$ cat src/rtl/load_store_unit.sv
// Load/store unit: one request at a time, byte/halfword/word access with read-modify-write sub-word stores.
// Optional MISALIGN_TRAP_EN rejects misaligned requests; without it, lane offsets are forced aligned.
module load_store_unit #(
   parameter int ADDRESS_WIDTH = 32,
   parameter int DATA_WIDTH    = 32
) (
   input  logic                     clk_i,
   input  logic                     rst_i,
   input  logic                     req_valid_i,
   output logic                     req_ready_o,
   input  logic                     req_we_i,
   input  logic [1:0]               req_size_i,
   input  logic                     req_unsigned_i,
   input  logic [ADDRESS_WIDTH-1:0] req_addr_i,
   input  logic [DATA_WIDTH-1:0]    req_wdata_i,
   output logic                     resp_valid_o,
   output logic [DATA_WIDTH-1:0]    resp_rdata_o,
   output logic                     resp_misaligned_o,
   output logic [ADDRESS_WIDTH-1:0] mem_a_o,
   output logic [DATA_WIDTH-1:0]    mem_wd_o,
   output logic                     mem_wen_o,
   input  logic [DATA_WIDTH-1:0]    mem_rd_i
);

   typedef enum logic [1:0] {IDLE, READ, WRITE, RESP} state_t;

   state_t                  state_q;
   logic                    we_q;
   logic [1:0]              size_q;
   logic                    uns_q;
   logic [1:0]              off_q;
   logic [DATA_WIDTH-1:0]   wdata_q;
   logic [1:0]              req_off;
   logic                    req_mis;

   function automatic logic [DATA_WIDTH-1:0] load_ext(input logic [DATA_WIDTH-1:0] w,
                                                      input logic [1:0] size,
                                                      input logic uns,
                                                      input logic [1:0] off);
      logic [7:0]  b;
      logic [15:0] h;
      case (off)
         2'b00:   b = w[7:0];
         2'b01:   b = w[15:8];
         2'b10:   b = w[23:16];
         default: b = w[31:24];
      endcase
      h = off[1] ? w[31:16] : w[15:0];
      case (size)
         2'b00:   load_ext = uns ? {24'b0, b} : {{24{b[7]}}, b};
         2'b01:   load_ext = uns ? {16'b0, h} : {{16{h[15]}}, h};
         default: load_ext = w;
      endcase
   endfunction

   // Replace only the addressed lanes of the word read back from memory.
   function automatic logic [DATA_WIDTH-1:0] merge(input logic [DATA_WIDTH-1:0] w,
                                                   input logic [DATA_WIDTH-1:0] wd,
                                                   input logic [1:0] size,
                                                   input logic [1:0] off);
      logic [DATA_WIDTH-1:0] m;
      logic [DATA_WIDTH-1:0] d;
      case (size)
         2'b00: begin
            m = 32'h0000_00FF << {off, 3'b000};
            d = {24'b0, wd[7:0]} << {off, 3'b000};
         end
         2'b01: begin
            m = 32'h0000_FFFF << {off, 3'b000};
            d = {16'b0, wd[15:0]} << {off, 3'b000};
         end
         default: begin
            m = '1;
            d = wd;
         end
      endcase
      merge = (w & ~m) | (d & m);
   endfunction

   always_comb begin
      case (req_size_i)
         2'b00:   req_off = req_addr_i[1:0];
         2'b01:   req_off = {req_addr_i[1], 1'b0};
         default: req_off = 2'b00;
      endcase
   end

`ifdef MISALIGN_TRAP_EN
   assign req_mis = (req_size_i == 2'b01 && req_addr_i[0]) ||
                    (req_size_i[1] && req_addr_i[1:0] != 2'b00);
`else
   assign req_mis = 1'b0;
`endif

   always_ff @(posedge clk_i or posedge rst_i) begin
      if (rst_i) begin
         state_q           <= IDLE;
         req_ready_o       <= 1'b0;
         resp_valid_o      <= 1'b0;
         resp_rdata_o      <= '0;
         resp_misaligned_o <= 1'b0;
         mem_a_o           <= '0;
         mem_wd_o          <= '0;
         mem_wen_o         <= 1'b0;
         we_q              <= 1'b0;
         size_q            <= 2'b00;
         uns_q             <= 1'b0;
         off_q             <= 2'b00;
         wdata_q           <= '0;
      end else begin
         resp_valid_o <= 1'b0;
         mem_wen_o    <= 1'b0;
         req_ready_o  <= 1'b0;
         case (state_q)
            IDLE: begin
               req_ready_o <= 1'b1;
               if (req_valid_i && req_ready_o) begin
                  req_ready_o <= 1'b0;
                  we_q        <= req_we_i;
                  size_q      <= req_size_i;
                  uns_q       <= req_unsigned_i;
                  off_q       <= req_off;
                  wdata_q     <= req_wdata_i;
                  if (req_mis) begin
                     state_q           <= RESP;
                     resp_valid_o      <= 1'b1;
                     resp_misaligned_o <= 1'b1;
                     resp_rdata_o      <= '0;
                  end else begin
                     mem_a_o <= {2'b00, req_addr_i[ADDRESS_WIDTH-1:2]};
                     if (req_we_i && req_size_i[1]) begin
                        state_q   <= WRITE;
                        mem_wd_o  <= req_wdata_i;
                        mem_wen_o <= 1'b1;
                     end else begin
                        state_q <= READ;
                     end
                  end
               end
            end
            READ: begin
               if (!we_q) begin
                  state_q           <= RESP;
                  resp_valid_o      <= 1'b1;
                  resp_misaligned_o <= 1'b0;
                  resp_rdata_o      <= load_ext(mem_rd_i, size_q, uns_q, off_q);
                  mem_a_o           <= '0;
               end else begin
                  state_q   <= WRITE;
                  mem_wd_o  <= merge(mem_rd_i, wdata_q, size_q, off_q);
                  mem_wen_o <= 1'b1;
               end
            end
            WRITE: begin
               state_q           <= RESP;
               resp_valid_o      <= 1'b1;
               resp_misaligned_o <= 1'b0;
               resp_rdata_o      <= '0;
               mem_a_o           <= '0;
               mem_wd_o          <= '0;
            end
            RESP: begin
               state_q     <= IDLE;
               req_ready_o <= 1'b1;
            end
         endcase
      end
   end

endmodule

$ cat config.mk
export PLATFORM = asap7
export DESIGN_NAME = load_store_unit
export DESIGN_NICKNAME = d
export VERILOG_FILES = /design/src/rtl/load_store_unit.sv
export SDC_FILE = /design/constraint.sdc
export NUM_CORES = 1
export LEC_CHECK = 0
export ABC_AREA = 1
export BUFFER_PORTS_ARGS = -buffer_cell BUFx3_ASAP7_75t_R
export CAP_MARGIN = 20
export CELL_PAD_IN_SITES_DETAIL_PLACEMENT = 2
export CELL_PAD_IN_SITES_GLOBAL_PLACEMENT = 2
export CORE_MARGIN = 1.5
export CORE_UTILIZATION = 33
export CORNER = TC
export CTS_CLUSTER_SIZE = 24
export DETAILED_ROUTE_END_ITERATION = 12
export GPL_TIMING_DRIVEN = 0
export PLACE_DENSITY = 0.8
export SYNTH_ARGS = -nofsm -noshare
export SYNTH_HDL_FRONTEND = slang
export SYNTH_SLANG_ARGS = --single-unit
$ cat constraint.sdc
# times in ps, capacitances in fF
create_clock -name clk_i -period 360 [get_ports clk_i]
set_clock_uncertainty 20 [all_clocks]
set_input_delay 18 -clock clk_i [delete_from_list [all_inputs] [get_ports clk_i]]
set_output_delay 18 -clock clk_i [all_outputs]
set_load 5 [all_outputs]
======== Yosys cells after proc, flatten, opt, wreduce, memory -nomap -nowiden ========
Cells that the tools add are included.
cells by class
  multiplexer cells ....................... 35
  bitwise gates (word level) .............. 4
  reductions and logical operators ........ 12
  shift operators ......................... 4
  eq/ne operators ......................... 11
operators with widths
  operator                                                                count
  32-bit two-way mux                                                      12
  32-bit case mux with 2 select lines                                     4
  32-bit case mux with 3 select lines                                     2
  32-bit AND                                                              2
  32-bit inverter                                                         1
  32-bit OR                                                               1
  16-bit by 5-bit left shift with 32-bit output                           1
  16-bit by 5-bit left shift with 32-bit output (first input constant)    1
  8-bit by 5-bit left shift with 32-bit output                            1
  8-bit by 5-bit left shift with 32-bit output (first input constant)     1
  8-bit case mux with 3 select lines                                      1
  16-bit two-way mux                                                      1
  2-bit by 1-bit equality test with 1-bit output (second input constant)  4
  2-bit logical NOT                                                       4
  2-bit inequality test (second input constant)                           4
  1-bit case mux with 2 select lines                                      4
  2-bit case mux with 4 select lines                                      1
  1-bit two-way mux                                                       7
  2-bit equality test (second input constant)                             3
  2-bit two-way mux                                                       2
  2-bit case mux with 2 select lines                                      1
  2-bit AND reduction                                                     2
  4-bit AND reduction                                                     1
  3-bit AND reduction                                                     1
  3 further kinds                                                         4
storage, ports and cells
  word-level logic and storage cells ...... 79
  register bits after elaboration ......... 140

======== Depth between registers and ports, before layout ========
Gate-level depths: netlist of run 1.
  depth in word-level cells ............... 9
  mapped depth ............................ 9

======== Worst setup path after synthesis of run 1 ========
No wires, ideal clock.
  path type ............................... flip-flop to flip-flop
  start point ............................. reg state_q[1]
  end point ............................... reg mem_wd_o[0]
  library setup time ...................... 24.8 ps
  arrival ................................. 261.1 ps
  path slack .............................. 54.0 ps
  cell stages (with the launch flop) ...... 9
  path buffers ............................ 1
  period minus slack after synthesis ...... 306.0 ps
  path through ............................ DFFASRHQNx1 INVx2 NOR2x2 NAND2x1 NAND2x2 NOR2x1 BUFx3 NOR2x1 AOI21x1
between the ends
  longest elaborated chain between the ends .. 3
  elaborated cells on any way between the ends .. 9
  those cells by class .................... 5 x eq/ne; 1 x mux; 3 x reduce/logical
ends and longest elaborated chain
  what                                                                          RTL line  RTL
  from (decl)                                                                   27        state_t state_q;
  from (signal assigned)                                                        97        state_q <= IDLE;
  from (signal assigned)                                                        125       state_q <= RESP;
  from (signal assigned)                                                        132       state_q <= WRITE;
  2-bit by 1-bit equality test with 1-bit output, or another cell as far along  114       case (state_q)
  2-bit inequality test (no source line) or 3-bit nonzero test (tied branches)  -
  4-bit AND reduction (no source line)                                          -
  to (signal assigned)                                                          133       mem_wd_o <= req_wdata_i;
  to (signal assigned)                                                          150       mem_wd_o <= merge(mem_rd_i, wdata_q, size_q, off_q);
  to (decl)                                                                     20        output logic [DATA_WIDTH-1:0] mem_wd_o,
Parallel ways exist; a longest one is shown, timed or not.
A chain may end at the register's enable or synchronous reset.

======== Worst setup path in the final report of run 1 ========
  start point ............................. reg state_q[0]
  end point ............................... reg mem_a_o[2]
between the ends
  longest elaborated chain between the ends .. 3
  elaborated cells on any way between the ends .. 8
  those cells by class .................... 4 x eq/ne; 1 x mux; 3 x reduce/logical
ends and longest elaborated chain
  what                                                                          RTL line  RTL
  2-bit by 1-bit equality test with 1-bit output, or another cell as far along  114
  2-bit inequality test (no source line) or 3-bit nonzero test (tied branches)  -
  3-bit AND reduction (no source line)                                          -
  to (signal assigned)                                                          130       mem_a_o <= {2'b00, req_addr_i[ADDRESS_WIDTH-1:2]};
  to (decl)                                                                     19        output logic [ADDRESS_WIDTH-1:0] mem_a_o,
Parallel ways exist; a longest one is shown, timed or not.

==> results of run 1 <==
## repair_timing
action                                 in CTS  in global routing
setup buffers                               0                  1
setup endpoints to repair                   0                 38
hold buffers                              301                153
endpoints found under the hold margin     217                114
resized for setup                           0                  1
## critical path, delay by kind of cell, from the launching register on
kind                   cells  cell delay (ps)
AO/OA/AOI/OAI              2               41
flip-flops                 1               74
buffers and inverters      4              115
AND/OR/NAND/NOR            3               74
## final cells by class
cell class | instances | area [um^2] | area share [%]
multi-input combinational | 627 | 65.4 | 33.2
tie | 140 | 6.12 | 3.11
timing repair buffer | 656 | 51.5 | 26.1
clock buffer | 24 | 4.77 | 2.42
inverter | 153 | 6.90 | 3.50
clock inverter | 8 | 0.627 | 0.318
sequential | 137 | 51.9 | 26.4
buffer | 65 | 5.58 | 2.84
tap | 144 | 4.20 | 2.13
## layout by cell type (no fill, tap or decap), types with 6 or more instances in the layout
| cell | n |
|---|---|
| OR2x2 | 24 |
| OAI22x1 | 11 |
| INVx2 | 6 |
| BUFx3 | 215 |
| INVx1 | 145 |
| NAND2x1 | 157 |
| DFFASRHQNx1 | 137 |
| AO21x1 | 47 |
| AOI21x1 | 91 |
| OA21x2 | 21 |
| TIEHIx1 | 137 |
| AOI211x1 | 24 |
| AOI22x1 | 8 |
| BUFx2 | 498 |
| BUFx10 | 22 |
| NOR2x1 | 106 |
| OAI21x1 | 118 |
## per-layer routing
metal / GRT usage (%) / vias up / routed length [um]
M1: - / 4612 / -
M2: 22.4 / 7079 / 1910
M3: 23.8 / 685 / 2950
M4: 3.75 / 125 / 414
M5: 2.61 / 0 / 150
M6: 0 / 0 / 0
M7: 0 / - / 0
## power groups by stage
stage,clock [uW],sequential [uW],combinational [uW]
final,480,810,2630
after CTS,481,797,2500
after detailed placement,0,805,2250
after global routing,497,818,2740
after global placement,0,803,2230
after floorplan,0,793,1790
## registers in the layout, indices dropped and copies added (netlist names)
name          count
mem_wd_o         32
resp_rdata_o     32
wdata_q          32
mem_a_o          30
off_q             2
size_q            2
state_q           2
mem_wen_o         1
req_ready_o       1
resp_valid_o      1
uns_q             1
we_q              1
## worst max-delay path by stage
| stage | from | end | slack (ps) | cells past startpoint |
|---|---|---|---|---|
| 4_1_cts | state_q[1] | mem_wd_o[19] | 7 | 8 |
| 2_1_floorplan | state_q[1] | mem_wd_o[0] | 54 | 8 |
| 6_report | state_q[0] | mem_a_o[2] | 11 | 9 |
| 3_5_place_dp | state_q[1] | mem_wd_o[28] | 7 | 8 |
| 5_1_grt | state_q[0] | mem_a_o[2] | 3 | 9 |
| 3_3_place_gp | state_q[1] | mem_wd_o[13] | 7 | 8 |
## per-stage QoR
stage                     total power (uW)  setup slack (ps)  instance area [um^2]  instances
final                                 3920              10.9                   197       1954
after global routing                  4060              2.93                   197       1954
after CTS                             3780              7.05                   186       1800
after detailed placement              3060              6.56                   158       1467
after global placement                3030              7.43                   157       1465
after floorplan                       2590              54.0                   136       1122
## kinds of logic after synthesis
logic type	Yosys count
buffers and inverters	218
AOI/OAI and AO/OA	326
and+or+nand+nor	300
DFF	137
xor gates and xnor gates	1
other	2
==> metrics.cfg, run 1 <==
[global_routing]
first_global_vias = 11772
overflow = 0
grt_use_total_pct = 10.9
grt_max_degree = 56
grt_pass1_wl_mm = 7.08

[logic_synthesis]
synth_cell_type_count = 31
synth_comb_area_leader = compound AO/OA/AOI/OAI gates
yosysSeqAreaShare_pct = 40.0
synth_area_leaders = DFFASRHQNx1 40%, NAND2x1 11%, OAI21x1 11%
synth_compound_area_share_pct = 29.6
syn_area_um2 = 130
yosysTopAreaCell = DFFASRHQNx1
ys_ff_latch = 137
synth-simple-area-share_pct = 20.6
ys_warn_count = 1
synth-xor-area-share_pct = 0.124
syn_avg_cell_area_um2 = 0.132
synth_cells = 984
async_flop_share_pct = 100
synth_commonest_cells = 158 x NAND2x1, 146 x INVx1, 137 x DFFASRHQNx1
ys.flop_type = DFFASRHQNx1
netlist.area_leader.share_pct = 40.0
synthAdderAreaFrac_pct = 0
post-synth-top-count-cell = NAND2x1

[sta]
worst_pin_slew_ps = 141
min_period_ps = 349
finalHoldViolations = 0
fmax_mhz = 2860
max-slew-margin-rel_pct = 55.9
slew_violations = 0
whs_ps = 0.517
rsz0062_at_grt = false
final-setup-viol-count = 0
finalSetupTns_ps = 0
finalCritPeriodShare_pct = 97.0

[routing]
via_per_inst = 6.40
dr.pass1.iters = 5
avgRoutedWirePerCell_um = 2.77
num_vias = 12501
postRouteAntennaNets = 0
drc = 0
drtIter0Drc = 127
routed_wl_mm = 5.42

[power]
peakVddDrop_uv = 5020
leakagePower_uw = 0.148
switching_share_pct = 49.6
p_int_uw = 1980
p_clk_share_pct = 12.2
seqPwrFrac_pct = 20.6
switching_power_uw = 1950
combPwrFrac_pct = 67.1
power.density_mw_per_mm2 = 19900

[clock_tree]
tritoncts = built
cts_sinks = 137
cts_root_buf = BUFx4
clock_latency_ps = 88
numCtsBuffers = 17
clockBufferDepth = 2
cts.clk_slew.worst_paths_ps = 17
cts-htree-levels = 4

[placement]
port-buffer-count = 199
hpwl_mm = 3.21
routabilityCongestion = 0.583

[floorplanning]
core_um2 = 384
floorplan.initialDensity_pct = 33.8
fp.dieArea_um2 = 521
die_h_um = 22.8
fp.dieW_um = 22.8
num_io_pins = 203
fp-row-count = 72

[critical_path]
crit_chain = INVx1 -> NAND2x1 -> NAND2x2 -> AO21x1 -> BUFx2 -> BUFx3 -> NAND2x1 -> OAI21x1 -> BUFx2
required_ps = 407
crit_type = reg -> reg
critical-path-max-stage-delay_ps = 74
startpoint_type = flop
slowest_stage = DFFASRHQNx1
worstPathMaxFanout = 10
worstReg2RegEnd = mem_a_o[2]
crit_path_end_kind = flop
r2r_setup_slack_ps = 11
reg2regPathDepth = 9
worst_ep_arrival_time_ps = 396
r2r_start = state_q[0]

[finish]
utilization_pct = 51.3
antenna_cells = 0
area_growth_syn_to_layout_pct = 51.8
final_net_count = 1900
drive_above_1_share_pct = 45.0
num-fill-cells = 2787

[worst_hold_path]
hold_start = mem_rd_i[15]
hold_path_class = in -> reg
hold_depth = 7
holdPathEnd = mem_wd_o[15]

[run_status]
status = completed

[run]
drv_cap = 0

Power figures use the tool's default switching activity.
==> run 2, diff against run 1 <==
Settings changed: CELL_PAD_IN_SITES_DETAIL_PLACEMENT 2 to default, CELL_PAD_IN_SITES_GLOBAL_PLACEMENT 2 to default, CORE_UTILIZATION 33 to 51.
==> run 2 against run 1 <==
Effect of this change: routed wire length is 25% lower; register-to-register slack got worse by 2 ps; critical endpoint is now mem_a_o[10]; critical path depth is the same; largest power group unchanged; fmax fell by 0.44%; flip-flop and latch count did not move; design area is 1.6% lower; clock-buffer cell count down 1; sequential power fell by 1%; non-clock buffer count fell by 28; sequential share of layout area rose by 0.43 points; the flow now finishes with violations (negative hold slack); highest routed layer unchanged.
==> metrics.cfg, run 2 (synthesis results as in run 1) <==
[clock_tree]
cts_setup_buffers = 0
tritoncts = built
cts-htree-levels = 4
cts_sinks = 137
numCtsBuffers = 17
clock_latency_ps = 85
cts_root_buf = BUFx4
clockBufferDepth = 2
cts.clk_slew.worst_paths_ps = 15

[floorplanning]
die_h_um = 19.0
floorplan.initialDensity_pct = 52.0
fp.dieW_um = 19.0
core_um2 = 249
fp.dieArea_um2 = 359
fp-row-count = 58
num_io_pins = 203

[global_routing]
overflow = 0
first_global_vias = 10908
grt.busiest_layer = M2
grt_pass1_wl_mm = 5.81
grt.m3_usage_pct = 25.7
use_m4_pct = 4.81
grt_max_degree = 59
grt_use_total_pct = 12.5
grtUsagem2_pct = 27.4

[finish]
register_area_um2 = 51.9
multiInputGateArea_um2 = 65.4
largestRegisters = mem_wd_o x32, resp_rdata_o x32, wdata_q x32
layout_common_cells = 472 x BUFx2, 214 x BUFx3, 157 x NAND2x1, 145 x INVx1
drive_above_1_share_pct = 44.1
final_net_count = 1872
num-fill-cells = 1047
final_common_cell = BUFx2
final_area_um2 = 194
antenna_cells = 0
area_growth_syn_to_layout_pct = 49.3

[routing]
postRouteAntennaNets = 0
routed_wl_mm = 4.08
drc = 0
m4_length_um = 614
wl_m2_mm = 1.23
dr.pass1.iters = 4
num_vias = 12309
avgRoutedWirePerCell_um = 2.15
via_per_inst = 6.49
drtIter0Drc = 199
route.m3.wl_mm = 2.10

[placement]
placed_area_um2 = 158
port-buffer-count = 199
pre_cts_slack_ps = 6.05
routabilityCongestion = 0.586
hpwl_mm = 2.60

[worst_hold_path]
hold_path_class = in -> reg

[critical_path]
worstPathMaxFanout = 10
crit_type = reg -> reg
worst_ep_arrival_time_ps = 398
startpoint_type = flop
required_ps = 407
crit_path_end_kind = flop

[sta]
fmax_mhz = 2850
setup_slack_ps = 9.37
whs_ps = -0.219
finalCritPeriodShare_pct = 97.4
slew_violations = 0
min_period_ps = 351
final-setup-viol-count = 0
finalSetupTns_ps = 0
rsz0062_at_grt = false
max-slew-margin-rel_pct = 63.2
worst_pin_slew_ps = 118
finalHoldViolations = 1

[power]
leakagePower_uw = 0.146
power.density_mw_per_mm2 = 19700
peakVddDrop_uv = 10100

[run]
drv_cap = 0

[run_status]
status = complete, but fails checks
violations = negative hold slack

==> run 2: cell types whose count changed in the layout (fill, tap and decap cells not counted), sizes merged <==
cell and delta:
BUF -29
==> run 2: stage by stage <==
step                hold slack (ps)  std cells  power, uW  utilization (%)
floorplan                      4.74       1122       2590                -
detailed placement             12.5       1439       3010             63.1
finish                       -0.219       1897       3810             77.7
CTS                           -51.5       1766       3700             73.8
global placement               21.4       1437       2990             62.8
global route                 -0.150       1897       3930             77.7
==> run 2: path summary, 6_finish.rpt <==
kind | start | to | slack, ps | cells after the start
worst max-delay path | state_q[0] | mem_a_o[10] | 9 | 9
worst min-delay path | mem_rd_i[15] | resp_rdata_o[15] | -0.2 | 7
worst max register to register | state_q[0] | mem_a_o[10] | 9 | 9
worst min register to register | resp_rdata_o[7] | resp_rdata_o[7] | 42 | 1
max in group asynchronous | rst_i | resp_rdata_o[5] | 232 | 8
min in group asynchronous | rst_i | mem_wd_o[15] | 7 | 7
==> run 2: area by class of cell <==
cell class | count | share of cell area, %
tie | 140 | 3.16
sequential | 137 | 26.8
clock buffer | 23 | 2.26
timing repair buffer | 628 | 25.5
buffer | 65 | 2.88
multi-input combinational | 627 | 33.7
inverter | 153 | 3.56
tap | 116 | 1.75
clock inverter | 8 | 0.376
==> run 2: per-layer routing <==
| metal | part of all wire, % | vias to the layer above |
|---|---|---|
| M7 | 0 | - |
| M6 | 0 | 0 |
| M5 | 3.6 | 0 |
| M4 | 15 | 136 |
| M3 | 51 | 1135 |
| M2 | 30 | 6483 |
| M1 | - | 4555 |
==> run 2: report_power, final <==
part           total (uW)  internal, uW  switching [uW]
Sequential            802           700             102
Clock                 451           259             193
Combinational        2560           987            1570
==> run 2: critical path, stage by stage (launching register included) <==
cell and delay (ps):
DFFASRHQNx1 77, INVx1 24, NAND2x1 21, NAND2x2 34, AO21x1 33, BUFx2 30
BUFx3 37, NAND2x1 18, OAI21x1 11, BUFx2 23
==> run 2: what timing repair did <==
item,in CTS,in global routing
hold endpoints to repair,214,99
endpoints found under the setup margin,0,32
hold buffers,296,131
gates resized for setup,0,1
==> run 3, diff against run 2 <==
Settings changed: CAP_MARGIN 20 to default, CORE_UTILIZATION 51 to 45, PLACE_DENSITY 0.8 to 0.72.
==> run 3 against run 2 <==
Effect of this change: the flow still finishes with violations (negative hold slack); critical path depth stayed put; sequential power barely moved; clock power decreased by 5.5%; design area is 0.68% higher; final cell count is 1.3% higher.
==> metrics.cfg, run 3 (synthesis results as in run 1) <==
[critical_path]
required_ps = 406
worst_ep_arrival_time_ps = 401
crit_path_end_kind = flop
worstPathMaxFanout = 10
startpoint_type = flop
crit_type = reg -> reg
r2r_setup_slack_ps = 5

[sta]
whs_ps = -0.635
fmax_mhz = 2820
finalSetupTns_ps = 0
finalCritPeriodShare_pct = 98.6
max-slew-margin-rel_pct = 33.2
finalHoldViolations = 2
setup_slack_ps = 4.99
min_period_ps = 355
slew_violations = 0
worst_pin_slew_ps = 214
final-setup-viol-count = 0

[floorplanning]
num_io_pins = 203
floorplan.initialDensity_pct = 45.7
fp.dieArea_um2 = 399
fp.dieW_um = 20.0
die_h_um = 20.0
fp-row-count = 62
core_um2 = 284

[routing]
routed_wl_mm = 3.99
via_per_inst = 6.32
num_vias = 12149
drc = 0
m4_length_um = 508
drtIter0Drc = 164
route.m3.wl_mm = 2.02
dr.pass1.iters = 4
postRouteAntennaNets = 0
avgRoutedWirePerCell_um = 2.07
wl_m2_mm = 1.34

[power]
power.density_mw_per_mm2 = 19300
peakVddDrop_uv = 6720
leakagePower_uw = 0.146

[global_routing]
grt_max_degree = 53
overflow = 0
grt_use_total_pct = 11.1
grt_pass1_wl_mm = 5.71
first_global_vias = 10693

[placement]
port-buffer-count = 199
routabilityCongestion = 0.601
hpwl_mm = 2.67
pre_cts_slack_ps = 2.32
placed_area_um2 = 158

[clock_tree]
tritoncts = built
cts_root_buf = BUFx4
numCtsBuffers = 17
cts_setup_buffers = 0
cts-htree-levels = 4
clockBufferDepth = 2
cts_sinks = 137
cts.clk_slew.worst_paths_ps = 16
clock_latency_ps = 85

[finish]
utilization_pct = 68.7
num-fill-cells = 1366
register_area_um2 = 51.9
final_area_um2 = 195
largestRegisters = mem_wd_o x32, resp_rdata_o x32, wdata_q x32
layout_common_cells = 488 x BUFx2, 214 x BUFx3, 157 x NAND2x1, 145 x INVx1
antenna_cells = 0
drive_above_1_share_pct = 44.6
final_net_count = 1889
multiInputGateArea_um2 = 65.4
final_common_cell = BUFx2
area_growth_syn_to_layout_pct = 50.4

[run_status]
status = complete, but fails checks
violations = negative hold slack

[worst_hold_path]
hold_path_class = in -> reg

[run]
drv_cap = 0

-- run 3: path summary, 6_finish.rpt --
kind | from | endpoint | cells past startpoint
max | state_q[0] | mem_a_o[6] | 9
min | mem_rd_i[10] | mem_wd_o[10] | 7
max reg2reg | state_q[0] | mem_a_o[6] | 9
min reg2reg | resp_rdata_o[7] | resp_rdata_o[7] | 1
max in group asynchronous | rst_i | resp_rdata_o[27] | 8
min in group asynchronous | rst_i | mem_a_o[14] | 8
-- run 3: power breakdown --
group	total, uW	internal [uW]	switching, uW
Clock	426	224	203
Combinational	2540	984	1550
Sequential	799	700	99.4
-- run 3: worst max-delay path, cell delays in order (launching register included) --
cell	delay [ps]
DFFASRHQNx1	78
INVx1	24
NAND2x1	21
NAND2x2	35
AO21x1	33
BUFx2	30
BUFx3	37
NAND2x1	20
OAI21x1	12
BUFx2	23
-- run 3: layout make-up --
cell class | instances | share of cell area (%)
multi-input cells | 627 | 33.5
flip-flops and latches | 137 | 26.6
repair buffers | 645 | 26.0
inverters | 153 | 3.53
tie cells | 140 | 3.14
plain buffers | 65 | 2.86
well taps | 124 | 1.85
clock buffers | 18 | 1.83
clock inverters | 13 | 0.702
-- run 3: metal layers --
metal,GRT usage [%],up-vias,share of wire (%)
M5,2.52,2,2.9
M3,22.9,895,51
M4,4.24,112,13
M2,24.5,6551,34
M7,0,-,0
M6,0,0,0.075
M1,-,4589,-
-- run 3: through the flow --
step	cells	hold WS, ps	total power (uW)
after floorplan	1122	4.74	2590
after global placement	1445	21.7	3000
after detailed placement	1447	21.9	3020
after CTS	1774	-53.6	3680
after global routing	1922	-0.0485	3890
final	1922	-0.635	3760
-- run 3: timing repair --
action / in CTS / in global routing
resized for setup: 0 / 1
hold endpoints to repair: 230 / 110
endpoints found under the setup margin: 0 / 32
hold buffers: 296 / 148
